**config.mk**
```make
export PLATFORM = asap7
export DESIGN_NAME = hazard_unit
export DESIGN_NICKNAME = d
export VERILOG_FILES = /design/src/rtl/hazard_pkg.sv /design/src/rtl/hazard_stage_reg.sv /design/src/rtl/hazard_unit.sv
export SDC_FILE = /design/constraint.sdc
export NUM_CORES = 1
export LEC_CHECK = 0
export BUFFER_PORTS_ARGS = -buffer_cell BUFx2_ASAP7_75t_R
export CORE_ASPECT_RATIO = 1.1
export CORE_MARGIN = 1
export CORE_UTILIZATION = 60
export CORNER = WC
export DETAILED_ROUTE_END_ITERATION = 8
export GPL_TIMING_DRIVEN = 0
export PLACE_DENSITY = 0.83
export SYNTH_ARGS = -nofsm -noshare
export SYNTH_HDL_FRONTEND = slang
export SYNTH_HIERARCHICAL = 1
export SYNTH_MINIMUM_KEEP_SIZE = 0
export SYNTH_SLANG_ARGS = --single-unit
```
**constraint.sdc**
```tcl
# times in ps, capacitances in fF
create_clock -name clk -period 870 [get_ports clk]
set_input_delay 174 -clock clk [delete_from_list [all_inputs] [get_ports clk]]
set_output_delay 174 -clock clk [all_outputs]
set_load 1 [all_outputs]
```
**src/rtl/hazard_pkg.sv**
```systemverilog
// hazard_pkg: shared constants, shadow-entry type and helper functions for
// the pipeline hazard (stall/forwarding) controller.
package hazard_pkg;

  // Widest register address a shadow entry can hold.
  localparam int SHADOW_REG_W = 5;

  localparam logic [1:0] TNEW_NONE = 2'd3;
  localparam logic [1:0] TUSE_NONE = 2'd3;

  localparam logic [1:0] FWD_RF = 2'd0;
  localparam logic [1:0] FWD_E  = 2'd1;
  localparam logic [1:0] FWD_M  = 2'd2;
  localparam logic [1:0] FWD_W  = 2'd3;

  typedef struct packed {
    logic [SHADOW_REG_W-1:0] dst;
    logic [1:0]              tnew;
    logic [SHADOW_REG_W-1:0] rs;
    logic [SHADOW_REG_W-1:0] rt;
  } shadow_t;

  // Bubble: no destination, no pending result, no sources.
  localparam shadow_t SHADOW_EMPTY = '{
    dst:  {SHADOW_REG_W{1'b0}},
    tnew: TNEW_NONE,
    rs:   {SHADOW_REG_W{1'b0}},
    rt:   {SHADOW_REG_W{1'b0}}
  };

  // One cycle closer to the result; 0 and 3 (no write) are sticky.
  function automatic logic [1:0] tnew_dec(input logic [1:0] t);
    logic [1:0] r;
    case (t)
      2'd1:    r = 2'd0;
      2'd2:    r = 2'd1;
      default: r = t;
    endcase
    return r;
  endfunction

  // Entry produces register r and its value already exists.
  function automatic logic fwd_hit(input logic [SHADOW_REG_W-1:0] r,
                                   input shadow_t ent);
    return (r != {SHADOW_REG_W{1'b0}}) && (ent.dst == r) && (ent.tnew == 2'd0);
  endfunction

  // Entry produces register r later than the consumer needs it.
  function automatic logic stall_hit(input logic [SHADOW_REG_W-1:0] r,
                                     input logic [1:0] tuse,
                                     input shadow_t ent);
    return (tuse != TUSE_NONE) && (r != {SHADOW_REG_W{1'b0}}) &&
           (ent.dst == r) && (ent.tnew != TNEW_NONE) && (ent.tnew > tuse);
  endfunction

  // D-stage operand source, youngest ready producer first.
  function automatic logic [1:0] fwd_sel_d(input logic [SHADOW_REG_W-1:0] r,
                                           input shadow_t e,
                                           input shadow_t m,
                                           input shadow_t w);
    logic [1:0] sel;
    if (fwd_hit(r, e))      sel = FWD_E;
    else if (fwd_hit(r, m)) sel = FWD_M;
    else if (fwd_hit(r, w)) sel = FWD_W;
    else                    sel = FWD_RF;
    return sel;
  endfunction

  // E-stage operand source: M before W.
  function automatic logic [1:0] fwd_sel_e(input logic [SHADOW_REG_W-1:0] r,
                                           input shadow_t m,
                                           input shadow_t w);
    logic [1:0] sel;
    if (fwd_hit(r, m))      sel = FWD_M;
    else if (fwd_hit(r, w)) sel = FWD_W;
    else                    sel = FWD_RF;
    return sel;
  endfunction

endpackage

```
**src/rtl/hazard_stage_reg.sv**
```systemverilog
// hazard_stage_reg: one shadow-pipeline entry (E, M or W). Loads the entry
// from the previous stage each cycle, optionally counting tnew down, or
// takes a bubble.
module hazard_stage_reg
  import hazard_pkg::*;
(
  input  logic    clk,
  input  logic    reset,
  input  logic    bubble,
  input  logic    dec,
  input  shadow_t d,
  output shadow_t q
);

  // Advance the entry: clear on reset or bubble, otherwise load with countdown
  always_ff @(posedge clk) begin
    if (reset) begin
      q <= SHADOW_EMPTY;
    end else if (bubble) begin
      q <= SHADOW_EMPTY;
    end else begin
      q.dst  <= d.dst;
      q.rs   <= d.rs;
      q.rt   <= d.rt;
      q.tnew <= dec ? tnew_dec(d.tnew) : d.tnew;
    end
  end

endmodule

```
**src/rtl/hazard_unit.sv**
```systemverilog
// hazard_unit: stall and forwarding controller for the five-stage pipeline.
// Keeps a shadow E/M/W pipeline of destination + remaining-Tnew and decides
// stall and forwarding selects combinationally from the D-stage codes.
// Optional build macro HAZARD_STATS_EN adds a 32-bit stall-cycle counter
// output stall_cnt.
module hazard_unit
  import hazard_pkg::*;
#(
  parameter int REG_W = 5
) (
  input  logic             clk,
  input  logic             reset,
  input  logic [REG_W-1:0] rs_d,
  input  logic [REG_W-1:0] rt_d,
  input  logic [1:0]       tuse_rs,
  input  logic [1:0]       tuse_rt,
  input  logic [1:0]       tnew_d,
  input  logic [REG_W-1:0] dst_d,
  output logic             stall,
  output logic [1:0]       fwd_rs_d,
  output logic [1:0]       fwd_rt_d,
  output logic [1:0]       fwd_rs_e,
  output logic [1:0]       fwd_rt_e,
  output logic             fwd_rt_m
`ifdef HAZARD_STATS_EN
  ,
  output logic [31:0]      stall_cnt
`endif
);

  shadow_t                 ent_d;
  shadow_t                 ent_e;
  shadow_t                 ent_m;
  shadow_t                 ent_w;
  logic [SHADOW_REG_W-1:0] rs_x;
  logic [SHADOW_REG_W-1:0] rt_x;
  logic                    stall_rs;
  logic                    stall_rt;
  logic                    unused_bits;

  // Bring the D-stage fields into shadow-entry form
  always_comb begin
    rs_x       = SHADOW_REG_W'(rs_d);
    rt_x       = SHADOW_REG_W'(rt_d);
    ent_d.dst  = SHADOW_REG_W'(dst_d);
    ent_d.tnew = tnew_d;
    ent_d.rs   = rs_x;
    ent_d.rt   = rt_x;
  end

  // E takes D (or a bubble while D stalls); tnew is counted from E entry
  hazard_stage_reg u_stage_e (
    .clk    (clk),
    .reset  (reset),
    .bubble (stall),
    .dec    (1'b0),
    .d      (ent_d),
    .q      (ent_e)
  );

  hazard_stage_reg u_stage_m (
    .clk    (clk),
    .reset  (reset),
    .bubble (1'b0),
    .dec    (1'b1),
    .d      (ent_e),
    .q      (ent_m)
  );

  hazard_stage_reg u_stage_w (
    .clk    (clk),
    .reset  (reset),
    .bubble (1'b0),
    .dec    (1'b1),
    .d      (ent_m),
    .q      (ent_w)
  );

  // Stall when an E or M producer cannot deliver before D's operand is used
  always_comb begin
    stall_rs = stall_hit(rs_x, tuse_rs, ent_e) | stall_hit(rs_x, tuse_rs, ent_m);
    stall_rt = stall_hit(rt_x, tuse_rt, ent_e) | stall_hit(rt_x, tuse_rt, ent_m);
    stall    = stall_rs | stall_rt;
  end

  // Forwarding selects for the D, E and M operand consumers
  always_comb begin
    fwd_rs_d = fwd_sel_d(rs_x, ent_e, ent_m, ent_w);
    fwd_rt_d = fwd_sel_d(rt_x, ent_e, ent_m, ent_w);
    fwd_rs_e = fwd_sel_e(ent_e.rs, ent_m, ent_w);
    fwd_rt_e = fwd_sel_e(ent_e.rt, ent_m, ent_w);
    fwd_rt_m = fwd_hit(ent_m.rt, ent_w);
  end

  // Source fields that travel with the entry but have no consumer in M/W
  assign unused_bits = ^{ent_m.rs, ent_w.rs, ent_w.rt};

`ifdef HAZARD_STATS_EN
  // Count stalled cycles, wrapping at 2^32
  always_ff @(posedge clk) begin
    if (reset) begin
      stall_cnt <= 32'd0;
    end else if (stall) begin
      stall_cnt <= stall_cnt + 32'd1;
    end else begin
      stall_cnt <= stall_cnt;
    end
  end
`endif

endmodule
```
-- Word-level counts from Yosys, hierarchy flattened
Cells that the tools add are included.
W data, S select, Z words.
- reductions and logical operators: 45
- bitwise logic cells: 3
- equality and inequality tests: 19
- magnitude comparators: 4
- multiplexer cells: 12
- operators with widths (kind ; number):
    $eq A5 B5 Y1 ; 11
    $logic_and A1 B1 Y1 ; 36
    $reduce_bool A5 Y1 ; 5
    $mux W2 ; 10
    $gt A2 B2 Y1 ; 4
    $ne A2 B2 Y1 const B ; 4
    $pmux W2 S2 ; 2
    $logic_not A2 Y1 ; 3
    $eq A2 B1 Y1 const B ; 2
    $eq A2 B2 Y1 const B ; 2
    $or A1 B1 Y1 ; 3
    $reduce_or A2 Y1 ; 1
- register bits after elaboration: 36
- bits of input ports: 23
- output and inout bits: 10
- word-level logic and storage cells: 92

-- Logic depth before layout (Yosys ltp)
Gate-level depths: netlist of run 1.
- depth after elaboration: 8
- gate-level depth with buffers: 9
- mapped depth without buffers: 9

-- By module
Netlist of run 1, hierarchy kept.
- by module, submodules not included (module ; sequential area each (µm²) ; area an instance (µm²) ; times used ; cells each):
    hazard_stage_reg ; 4.957 ; 7.844 ; 3 ; 58
    hazard_unit ; 0.000 ; 15.834 ; 1 ; 133

-- Worst setup path after synthesis of run 1
No wires, ideal clock.
- path type: input port to output port
- start: input rt_d[4]
- end: output stall
- path buffers: 0
- path slack: 291.2 ps
- arrival: 404.8 ps
- cell stages on the path: 5
- required time: 696.0 ps
- cells stage by stage: OR5x1 AND4x1 AND3x2 AO32x1 AO21x2
- word-level cells in the longest chain between the ends: 7
- elaborated cells between the ends (all ways): 12
- those cells by class: eq/ne (2); bitwise (2); reduce/logical (8)
- RTL lines (item ; line ; text):
    start, declared ; hazard_unit.sv:14 ; input logic [REG_W-1:0] rt_d,
    $reduce_bool A5 Y1 ; hazard_pkg.sv:52 ; return (tuse != TUSE_NONE) && (r != {SHADOW_REG_W{1'b0}}) &&
    $logic_and A1 B1 Y1 (2 in series) ; hazard_pkg.sv:52 ;
    $logic_and A1 B1 Y1 (2 in series) ; hazard_pkg.sv:53 ; (ent.dst == r) && (ent.tnew != TNEW_NONE) && (ent.tnew > tuse);
    $or A1 B1 Y1 * ; hazard_unit.sv:82 ; stall_rt = stall_hit(rt_x, tuse_rt, ent_e) | stall_hit(rt_x, tuse_rt, ent_m);
    $or A1 B1 Y1 * ; hazard_unit.sv:83 ; stall = stall_rs | stall_rt;
    end, declared ; hazard_unit.sv:19 ; output logic stall,
Mark *: on every way between the ends. The rest lies on a longest branch, timed or not.

-- Worst setup path in the final report of run 1
Ends and elaborated chain as after synthesis.

==> results.md, run 1 <==
* VDD IR max at 0.874 mV
* # IOs at 33
* Leakage Power at between 400 and 500 nW
* P&R area growth vs syn at 16.5%
* Nets at about 330
* Min-delay worst type: reg -> reg
* Total Routing Usage GR at 8.09%
* Clock sinks at 36
* WL/cell at 1.50 um
* Pwr Density at between 2000 and 2500 nW/um2
* Slew of the pin with the lowest slew margin at 102 ps
* Clk root buf: BUFx2
* Placeable core area at 53.1 um2
* Layout cell share with drive strength beyond 1 at between 40% and 50%
* Syn. warnings at 35
* DRC violations left at 0
* Drt first-iter violations at 18
* Slew Limit Fails at 0
* Setup violators final at 0
* Slew headroom at about two thirds
* Crit Path Category: in -> out
* Pre-antenna DRT Iters at 5
* Crit path DAT at a little under 500 ps
* Crit path time final at approximately 660 ps
* Clock buffer count from CTS at 5
* CTS tree: built
* CP max FO at 5
* Fillers at 273
* Die W at ~9 um
* Vias/cell at about 5.8
* Fin. Hold Viols at 0
* RSZ-0062 raised after global routing: false
* Gp weighted congestion at a little over 0.5
* Row count at 28
* Max cap viols at 0
* Final Util at around 72%
* Pin count of the biggest net entering global routing at 13
* Final HPWL from detailed placement at 440 um
* Ant diodes at 0
* Final TNS setup at 0 ps
* PortBufs at 32
* F_max at around 1500 MHz
* Die Ht at between 9 and 10 um
* Final WL at roughly 550 um
* Cells resized by post-CTS repair at 0
* Vias at 2,126
* Critical path startpoint category: input pin
* Final period util at approximately three quarters
* Number of global-route vias before repair at around 2.0k
* First-pass GRT wire length at 873 um
* Post-synthesis instance total at about 260
* CTS max path bufs at 2
* GRT overflow at 0
* Required time of the critical path at 696 ps
* Clk Latency, worst-skew pair at 81 ps
* Initial core utilization at between 60% and 70%
* Total Die Area at slightly below 90 um2
* Post-CTS Hold Fix Bufs at 0
* H-tree lvl count at 2
* Outcome: completed
* ANT nets after route at 0
* Crit path capture type: primary output
* Clock-pin slew on the worst setup and hold paths at 56 ps
* Post-Synthesis Cell Area at roughly 33 um2
* Setup Buffers After CTS at 0
* Avg Inst Size Synth at ~0.13 um2
* Worst Skew at just under 9 ps
* Tot Pwr at about 0.000089 W
[metrics by stage]
stage	instance area [um2]	setup slack, ps	hold WS, ps	cells
6_report	38.5	207	100	367
5_1_grt	38.5	196	104	367
4_1_cts	38.5	207	100	367
3_5_place_dp	37.4	207	104	359
3_3_place_gp	37.4	207	104	359
2_1_floorplan	33.4	291	101	271
[metal layers]
layer	track usage, %	routed length [um]	vias up
M2	15.7	196	1101
M4	3.22	47	23
M3	17.1	287	105
M7	0	0	-
M5	3.26	21	0
M6	0	0	0
M1	-	-	897
[cells in the final DEF (no fill, tap or decap), drive strengths merged]
| master | instances |
|---|---|
| AND4 | 9 |
| OR4 | 3 |
| AOI22 | 1 |
| AND3 | 7 |
| XNOR2 | 46 |
| TIELO | 5 |
| OAI21 | 4 |
| OA222 | 1 |
| AO21 | 7 |
| AND2 | 34 |
| AO221 | 2 |
| OR5 | 4 |
| AO22 | 2 |
| BUF | 46 |
| OR2 | 1 |
| AO32 | 1 |
| DFFHQN | 36 |
| NOR2 | 8 |
| NAND2 | 13 |
| TIEHI | 6 |
| INV | 59 |
| AND5 | 3 |
| XOR2 | 3 |
| OA211 | 3 |
| AOI21 | 3 |
| OR3 | 4 |
[worst max-delay path, stage by stage]
cell and delay [ps]:
BUFx2 35, OR5x1 86, AND4x1 32, AND3x1 34
AO32x1 47, AO21x2 46, BUFx2 33
[power breakdown]
part | internal [W] | switching [W] | leakage (nW)
Combinational | 0.00000970 | 0.00000758 | 351
Sequential | 0.0000397 | 0.000000391 | 102
Clock | 0.0000178 | 0.0000133 | 19.9
Total | 0.0000671 | 0.0000213 | 473
[area by class of cell]
class                      instances  area, um2  share of cell area, %
buffer                             7      0.933                   2.43
inverter                          58       2.62                   6.82
clock buffer                       7       1.01                   2.62
timing repair buffer              32       2.33                   6.07
tap                               56       1.63                   4.25
tie                               11      0.481                   1.25
multi-input combinational        159       18.9                   49.1
sequential                        36       10.5                   27.3
clock inverter                     1     0.0729                  0.190
[worst paths after layout]
path,depth (start not counted),slack [ps],endpoint,start
worst max-delay path,7,207,stall,rt_d[4]
worst min register to register,2,100,u_stage_m/q[15],u_stage_e/q[15]
worst min-delay path,2,100,u_stage_m/q[15],u_stage_e/q[15]
worst max register to register,9,388,u_stage_e/q[10],u_stage_m/q[14]
[sequential cells by signal, indices dropped and copies added (netlist names)]
name,flops
u_stage_w/q,7
u_stage_m/q,12
u_stage_e/q,17
(Power assumes the default switching activity.)
==> run 2, diff against run 1 <==
--- a/config.mk
+++ b/config.mk
@@ -8,11 +8,11 @@
 export BUFFER_PORTS_ARGS = -buffer_cell BUFx2_ASAP7_75t_R
 export CORE_ASPECT_RATIO = 1.1
 export CORE_MARGIN = 1
-export CORE_UTILIZATION = 60
+export CORE_UTILIZATION = 54
 export CORNER = WC
 export DETAILED_ROUTE_END_ITERATION = 8
 export GPL_TIMING_DRIVEN = 0
-export PLACE_DENSITY = 0.83
+export PLACE_DENSITY = 0.79
 export SYNTH_ARGS = -nofsm -noshare
 export SYNTH_HDL_FRONTEND = slang
 export SYNTH_HIERARCHICAL = 1
==> constraint.sdc (replaced) <==
# times in ps, capacitances in fF
create_clock -name clk -period 540 [get_ports clk]
set_input_delay 108 -clock clk [delete_from_list [all_inputs] [get_ports clk]]
set_output_delay 108 -clock clk [all_outputs]
set_load 1 [all_outputs]
==> results.md, run 2 (synthesis gave the netlist of run 1 again) <==
* P&R area growth vs syn at 19.2%
* CP max FO at 4 (-1)
* Min-delay src: dst_d[4]
* Initial core utilization at 55.1% (-7.1 points)
* Worst Skew at 8.39 ps (-0.521 ps)
* Final WL at 552 um (unchanged)
* Worst R2R Start: u_stage_e/q[16]
* Required time of the critical path at 432 ps (-264 ps)
* Final period util at 102%
* RR Endpoint: u_stage_e/q[7]
* Switching share of power at 25.2% (+1.3 points)
* Fillers at 325 (+19%)
* Crit Path Category: reg -> out
* Clock power share at 26.6% (-8.4 points)
* Layout cell share with drive strength beyond 1 at 51.7% (+5.1 points)
* Outcome: finished with violations
* Crit path capture type: primary output
* Slew of the pin with the lowest slew margin at 95.3 ps (-6.77 ps)
* Die Ht at 10.2 um (+4.3%)
* WL/cell at 1.46 um (-3.2%)
* Pre-antenna DRT Iters at 5 (unchanged)
* Total Routing Usage GR at 7.43% (-0.66 points)
* Tot Pwr at 0.000127 W (+43%)
* Area occupied by multi-input gates at 19.1 um2 (+0.93%)
* Crit path DAT at 442 ps (-47 ps)
* WHS Endpoint: u_stage_e/q[16]
* Biggest registers after layout: u_stage_e/q: 17 flops, u_stage_m/q: 12 flops, u_stage_w/q: 7 flops
* Min Hold Slack at 52.9 ps (-47.3 ps)
* Leakage Power at 505 nW (+6.8%)
* Number of global-route vias before repair at 2,072 (+3.9%)
* Flop2flop setup slack at 61 ps (-327 ps)
* Max cap viols at 0 (unchanged)
* Ant diodes at 0 (unchanged)
* Slew Limit Fails at 0 (unchanged)
* Clk root buf: BUFx2
* Crit path time final at around 550 ps
* Gp weighted congestion at 0.514 (-0.50%)
* Placeable core area at 59.9 um2 (+13%)
* Clock buffer count from CTS at 5 (unchanged)
* Fin. Hold Viols at 0 (unchanged)
* Clock sinks at 36 (unchanged)
* Max reg flops at 17 (unchanged)
* GRT overflow at 0 (unchanged)
* Setup violators final at 1 (+1)
* Final worst slack at -9.76 ps (-217 ps)
* Pwr Density at 3240 nW/um2 (+40%)
* CTS max path bufs at 2 (unchanged)
* Final TNS setup at -9.76 ps (-9.76 ps)
* Slew headroom at 70.2% (+2.1 points)
* Total Die Area at 96.5 um2 (+8.7%)
* Final HPWL from detailed placement at 435 um (-1.1%)
* Switching power at 0.0000322 W (+51%)
* RSZ-0062 raised after global routing: true
* H-tree lvl count at 2 (unchanged)
* Nets at 342 (+2.7%)
* PortBufs at 32 (unchanged)
* ANT nets after route at 0 (unchanged)
* # IOs at 33 (unchanged)
* Placement Setup Slack at 7.87 ps (-199 ps)
* Drt first-iter violations at 25 (+7)
* Failing checks: negative setup slack
* Hold depth at 2 (unchanged)
* DRC violations left at 0 (unchanged)
* Clk Latency, worst-skew pair at 77 ps (-3 ps)
* Commonest cells after routing, fill and taps aside: XNOR2x2, INVx1, BUFx2
* Clock-pin slew on the worst setup and hold paths at 51 ps (-6 ps)
* Sequential power share at 50.9% (+5.7 points)
* First-pass GRT wire length at 885 um (+1.4%)
* Critical path startpoint category: flop
* VDD IR max at 0.998 mV (+14%)
* Reg area at 10.5 um2 (unchanged)
* Row count at 30 (+7.1%)
* Vias/cell at 5.66 (-2.3%)
* Vias at 2,144 (+0.85%)
* Internal power at 0.0000948 W (+41%)
* Reg2Reg Depth at 10 (+1)
* Die W at 9.46 um (+4.2%)
* Top reg by flops: u_stage_e/q
* CTS tree: built
* Min-delay worst type: in -> reg
* Logic pwr share at 22.5% (+2.7 points)
* F_max at between 1500 and 2000 MHz
* Commonest non-fill, non-tap cell in the layout: XNOR2x2
* Pin count of the biggest net entering global routing at 11 (-2)
run 2: changes by cell type in the layout (fill, tap and decap cells not counted), sizes merged:
cell / change
INV: -1
BUF: +9
run 2: through the flow:
stage | instance area, um2 | utilization (%) | std cells
after CTS | 38.8 | 64.7 | 376
after floorplan | 33.4 | - | 271
final | 39.4 | 65.7 | 379
after global routing | 39.4 | 65.7 | 379
after detailed placement | 37.5 | 62.6 | 363
after global placement | 37.5 | 62.6 | 363
run 2: worst max-delay path, stage by stage, from the launching register on:
cell and delay [ps]:
DFFHQNx1 82, INVx1 17, BUFx6f 30, XOR2x1 36, AO221x1 46, OR5x1 79
OAI21x1 19, AND2x4 32, BUFx6f 21
run 2: cell type report:
class / count / area share, %
buffer: 6 / 2.15
tie: 11 / 1.22
clock buffer: 7 / 1.63
multi-input combinational: 159 / 48.4
timing repair buffer: 42 / 8.37
sequential: 36 / 26.7
tap: 60 / 4.44
inverter: 58 / 7.11
run 2: metal layers:
metal | GRT usage, % | up-vias | routed length, um
M3 | 16.7 | 86 | 297
M2 | 14.1 | 1122 | 194
M7 | 0 | - | 0
M1 | - | 914 | -
M4 | 2.52 | 22 | 38
M6 | 0 | 0 | 0
M5 | 2.63 | 0 | 21
run 2: how the worst max path moves through the flow:
stage,start,end,slack (ps),cells after the start
after detailed placement,rt_d[4],stall,8,7
after global routing,u_stage_w/q[12],fwd_rs_d[1],-22,8
after global placement,rt_d[4],stall,8,7
after CTS,u_stage_w/q[12],fwd_rs_d[1],-14,8
final,u_stage_w/q[12],fwd_rs_d[1],-10,8
after floorplan,rt_d[4],u_stage_e/q[0],80,8
run 2: power groups by stage:
stage	registers [W]	logic, W	clock network, W
detailed placement	0.0000672	0.0000280	0
global placement	0.0000672	0.0000277	0
floorplan	0.0000671	0.0000225	0
finish	0.0000648	0.0000287	0.0000339
global route	0.0000649	0.0000301	0.0000357
CTS	0.0000648	0.0000283	0.0000344
run 2: what timing repair did:
action                     4_1_cts  5_1_grt
hold buffers                     0        0
pin swaps                        6        8
setup buffers                    7        3
setup endpoints to repair        7       10
resized for setup               14        9
==> run 3, diff against run 2 <==
--- a/config.mk
+++ b/config.mk
@@ -8,11 +8,11 @@
 export BUFFER_PORTS_ARGS = -buffer_cell BUFx2_ASAP7_75t_R
 export CORE_ASPECT_RATIO = 1.1
 export CORE_MARGIN = 1
-export CORE_UTILIZATION = 54
+export CORE_UTILIZATION = 42
 export CORNER = WC
 export DETAILED_ROUTE_END_ITERATION = 8
 export GPL_TIMING_DRIVEN = 0
-export PLACE_DENSITY = 0.79
+export PLACE_DENSITY = 0.64
 export SYNTH_ARGS = -nofsm -noshare
 export SYNTH_HDL_FRONTEND = slang
 export SYNTH_HIERARCHICAL = 1
==> results.md, run 3 (synthesis gave the netlist of run 1 again) <==
* Clock buffer count from CTS at 5 (unchanged)
* CTS max path bufs at 2 (unchanged)
* Crit path cell chain: INVx2 -> XOR2x1 -> AO221x1 -> OR5x1 -> OAI21x1 -> AND2x4 -> BUFx6f
* Reg area at 10.5 um2 (unchanged)
* Total Routing Usage GR at 6.43% (-1.0 points)
* Fin. Hold Viols at 0 (unchanged)
* Area occupied by multi-input gates at 19.1 um2 (+0.38%)
* Final worst slack at -3.15 ps (+6.61 ps)
* Commonest cells after routing, fill and taps aside: XNOR2x2, INVx1, BUFx2
* Total Die Area at 118 um2 (+22%)
* Top reg by flops: u_stage_e/q
* First-pass GRT wire length at 926 um (+4.6%)
* Final WL at 581 um (+5.3%)
* # IOs at 33 (unchanged)
* Max cap viols at 0 (unchanged)
* CTS tree: built
* Drt first-iter violations at 24 (-4.0%)
* Slowest stage delay, CP at 89 ps (+6 ps)
* Flop2flop setup slack at 90 ps (+29 ps)
* PortBufs at 32 (unchanged)
* WL/cell at 1.49 um (+2.5%)
* Setup violators final at 1 (unchanged)
* RR Endpoint: u_stage_e/q[10]
* Crit Path Category: reg -> out
* DRC violations left at 0 (unchanged)
* Worst Skew at 8.32 ps (-0.0731 ps)
* Crit path time final at 543 ps (-6.61 ps)
* Ant diodes at 0 (unchanged)
* Final HPWL from detailed placement at 463 um (+6.4%)
* Slew headroom at 69.3% (-0.87 points)
* Worst setup startpoint: u_stage_w/q[12]
* Placement Setup Slack at 5.24 ps (-2.63 ps)
* Vias at 2,095 (-2.3%)
* CP max FO at 3 (-1)
* Setup crit end: fwd_rs_d[1]
* Crit path DAT at 435 ps (-7 ps)
* Worst R2R Start: u_stage_m/q[14]
* RSZ-0062 raised after global routing: true
* Layout cell share with drive strength beyond 1 at 52.6% (+0.92 points)
* Initial core utilization at 42.7% (-12 points)
* Pre-antenna DRT Iters at 2 (-3)
* Slew of the pin with the lowest slew margin at 98.1 ps (+2.79 ps)
* Clock sinks at 36 (unchanged)
* Nets at 343 (+0.29%)
* Number of global-route vias before repair at 2,046 (-1.3%)
* Layout Cells excl Fill at 389 (+2.6%)
* Row count at 34 (+13%)
* VDD IR max at 1.08 mV (+8.4%)
* Crit path capture type: primary output
* Slew Limit Fails at 0 (unchanged)
* Die Ht at 11.3 um (+11%)
* Pwr Density at 3200 nW/um2 (-1.2%)
* Vias/cell at 5.39 (-4.8%)
* H-tree lvl count at 2 (unchanged)
* F_max at 1840 MHz (+1.2%)
* Commonest non-fill, non-tap cell in the layout: XNOR2x2
* Reg2Reg Depth at 9 (-1)
* Leakage Power at 506 nW (+0.21%)
* Critical path's slowest cell: DFFHQNx1
* Required time of the critical path at 432 ps (about the same)
* Min-delay worst type: in -> reg
* Clk Latency, worst-skew pair at 77 ps (about the same)
* Outcome: finished with violations
* Placed cell count at 371 (+2.2%)
* Biggest registers after layout: u_stage_e/q: 17 flops, u_stage_m/q: 12 flops, u_stage_w/q: 7 flops
* Critical path startpoint category: flop
* Placeable core area at 77.3 um2 (+29%)
* P&R area growth vs syn at 20.4%
* Fillers at 419 (+29%)
* Final period util at 101% (-1.2 points)
* Pin count of the biggest net entering global routing at 12 (+1)
* Gp weighted congestion at 0.529 (+2.8%)
* Max reg flops at 17 (unchanged)
* Failing checks: negative setup slack
* Clk root buf: BUFx2
* GRT overflow at 0 (unchanged)
* Clock-pin slew on the worst setup and hold paths at 53 ps (+2 ps)
* ANT nets after route at 0 (unchanged)
* Die W at 10.5 um (+11%)
run 3: cell count changes in the layout (fill, tap and decap cells not counted), moves of 2 or more:
| cell | delta |
|---|---|
| BUFx2 | +2 |
| BUFx4f | +2 |
| INVx2 | +2 |
| BUFx3 | -2 |
run 3: metrics by stage:
| stage | utilization [%] | area [um2] | power [W] | TNS [ps] | hold slack, ps |
|---|---|---|---|---|---|
| finish | 51.4 | 39.8 | 0.000127 | -3.15 | 52.4 |
| global route | 51.4 | 39.8 | 0.000131 | -64.8 | 44.0 |
| CTS | 51.2 | 39.6 | 0.000128 | -16.1 | 49.7 |
| detailed placement | 48.8 | 37.7 | 0.0000954 | 0 | 104 |
| global placement | 48.8 | 37.7 | 0.0000952 | 0 | 103 |
| floorplan | - | 33.4 | 0.0000896 | 0 | 101 |
run 3: timing repair:
action,4_1_cts,5_1_grt
pin swaps,8,6
setup endpoints to repair,7,9
resized for setup,19,5
hold buffers,0,0
setup buffers,8,3
cloned,0,0
run 3: where the power goes:
part	switching [W]	leakage [nW]	internal, W
Clock	0.0000202	9.55	0.0000133
Combinational	0.0000125	395	0.0000162
Sequential	0.000000790	102	0.0000639
Total	0.0000334	506	0.0000933
run 3: worst max-delay path: cells and delay by family, from the launching register on:
kind            cells  cell delay, ps
xor+xnor            1              39
compound gates      2              66
buf+inv             2              44
flops               1              89
simple gates        2             119
run 3: how the worst min path moves through the flow:
| stage | cells after the start | slack, ps | startpoint | endpoint |
|---|---|---|---|---|
| CTS | 2 | 50 | dst_d[3] | u_stage_e/q[15] |
| global placement | 2 | 103 | u_stage_e/q[14] | u_stage_m/q[14] |
| global route | 2 | 44 | dst_d[0] | u_stage_e/q[12] |
| detailed placement | 2 | 104 | u_stage_e/q[14] | u_stage_m/q[14] |
| finish | 2 | 52 | dst_d[2] | u_stage_e/q[14] |
| floorplan | 2 | 101 | u_stage_e/q[14] | u_stage_m/q[14] |
run 3: cell type report:
type / count / area share, %
Multi-Input combinational cell: 159 / 48.1
Sequential cell: 36 / 26.4
Timing Repair Buffer: 43 / 8.39
Inverter: 58 / 7.04
Tap cell: 68 / 4.99
Buffer: 6 / 2.20
Clock buffer: 7 / 1.50
Tie cell: 11 / 1.21
Clock inverter: 1 / 0.183
run 3: metal layers:
metal / wire length (um) / global-route usage, %
M3: 303 / 14.3
M5: 24 / 2.13
M7: 0 / 0
M6: 0 / 0
M2: 218 / 12.5
M4: 34 / 2.12
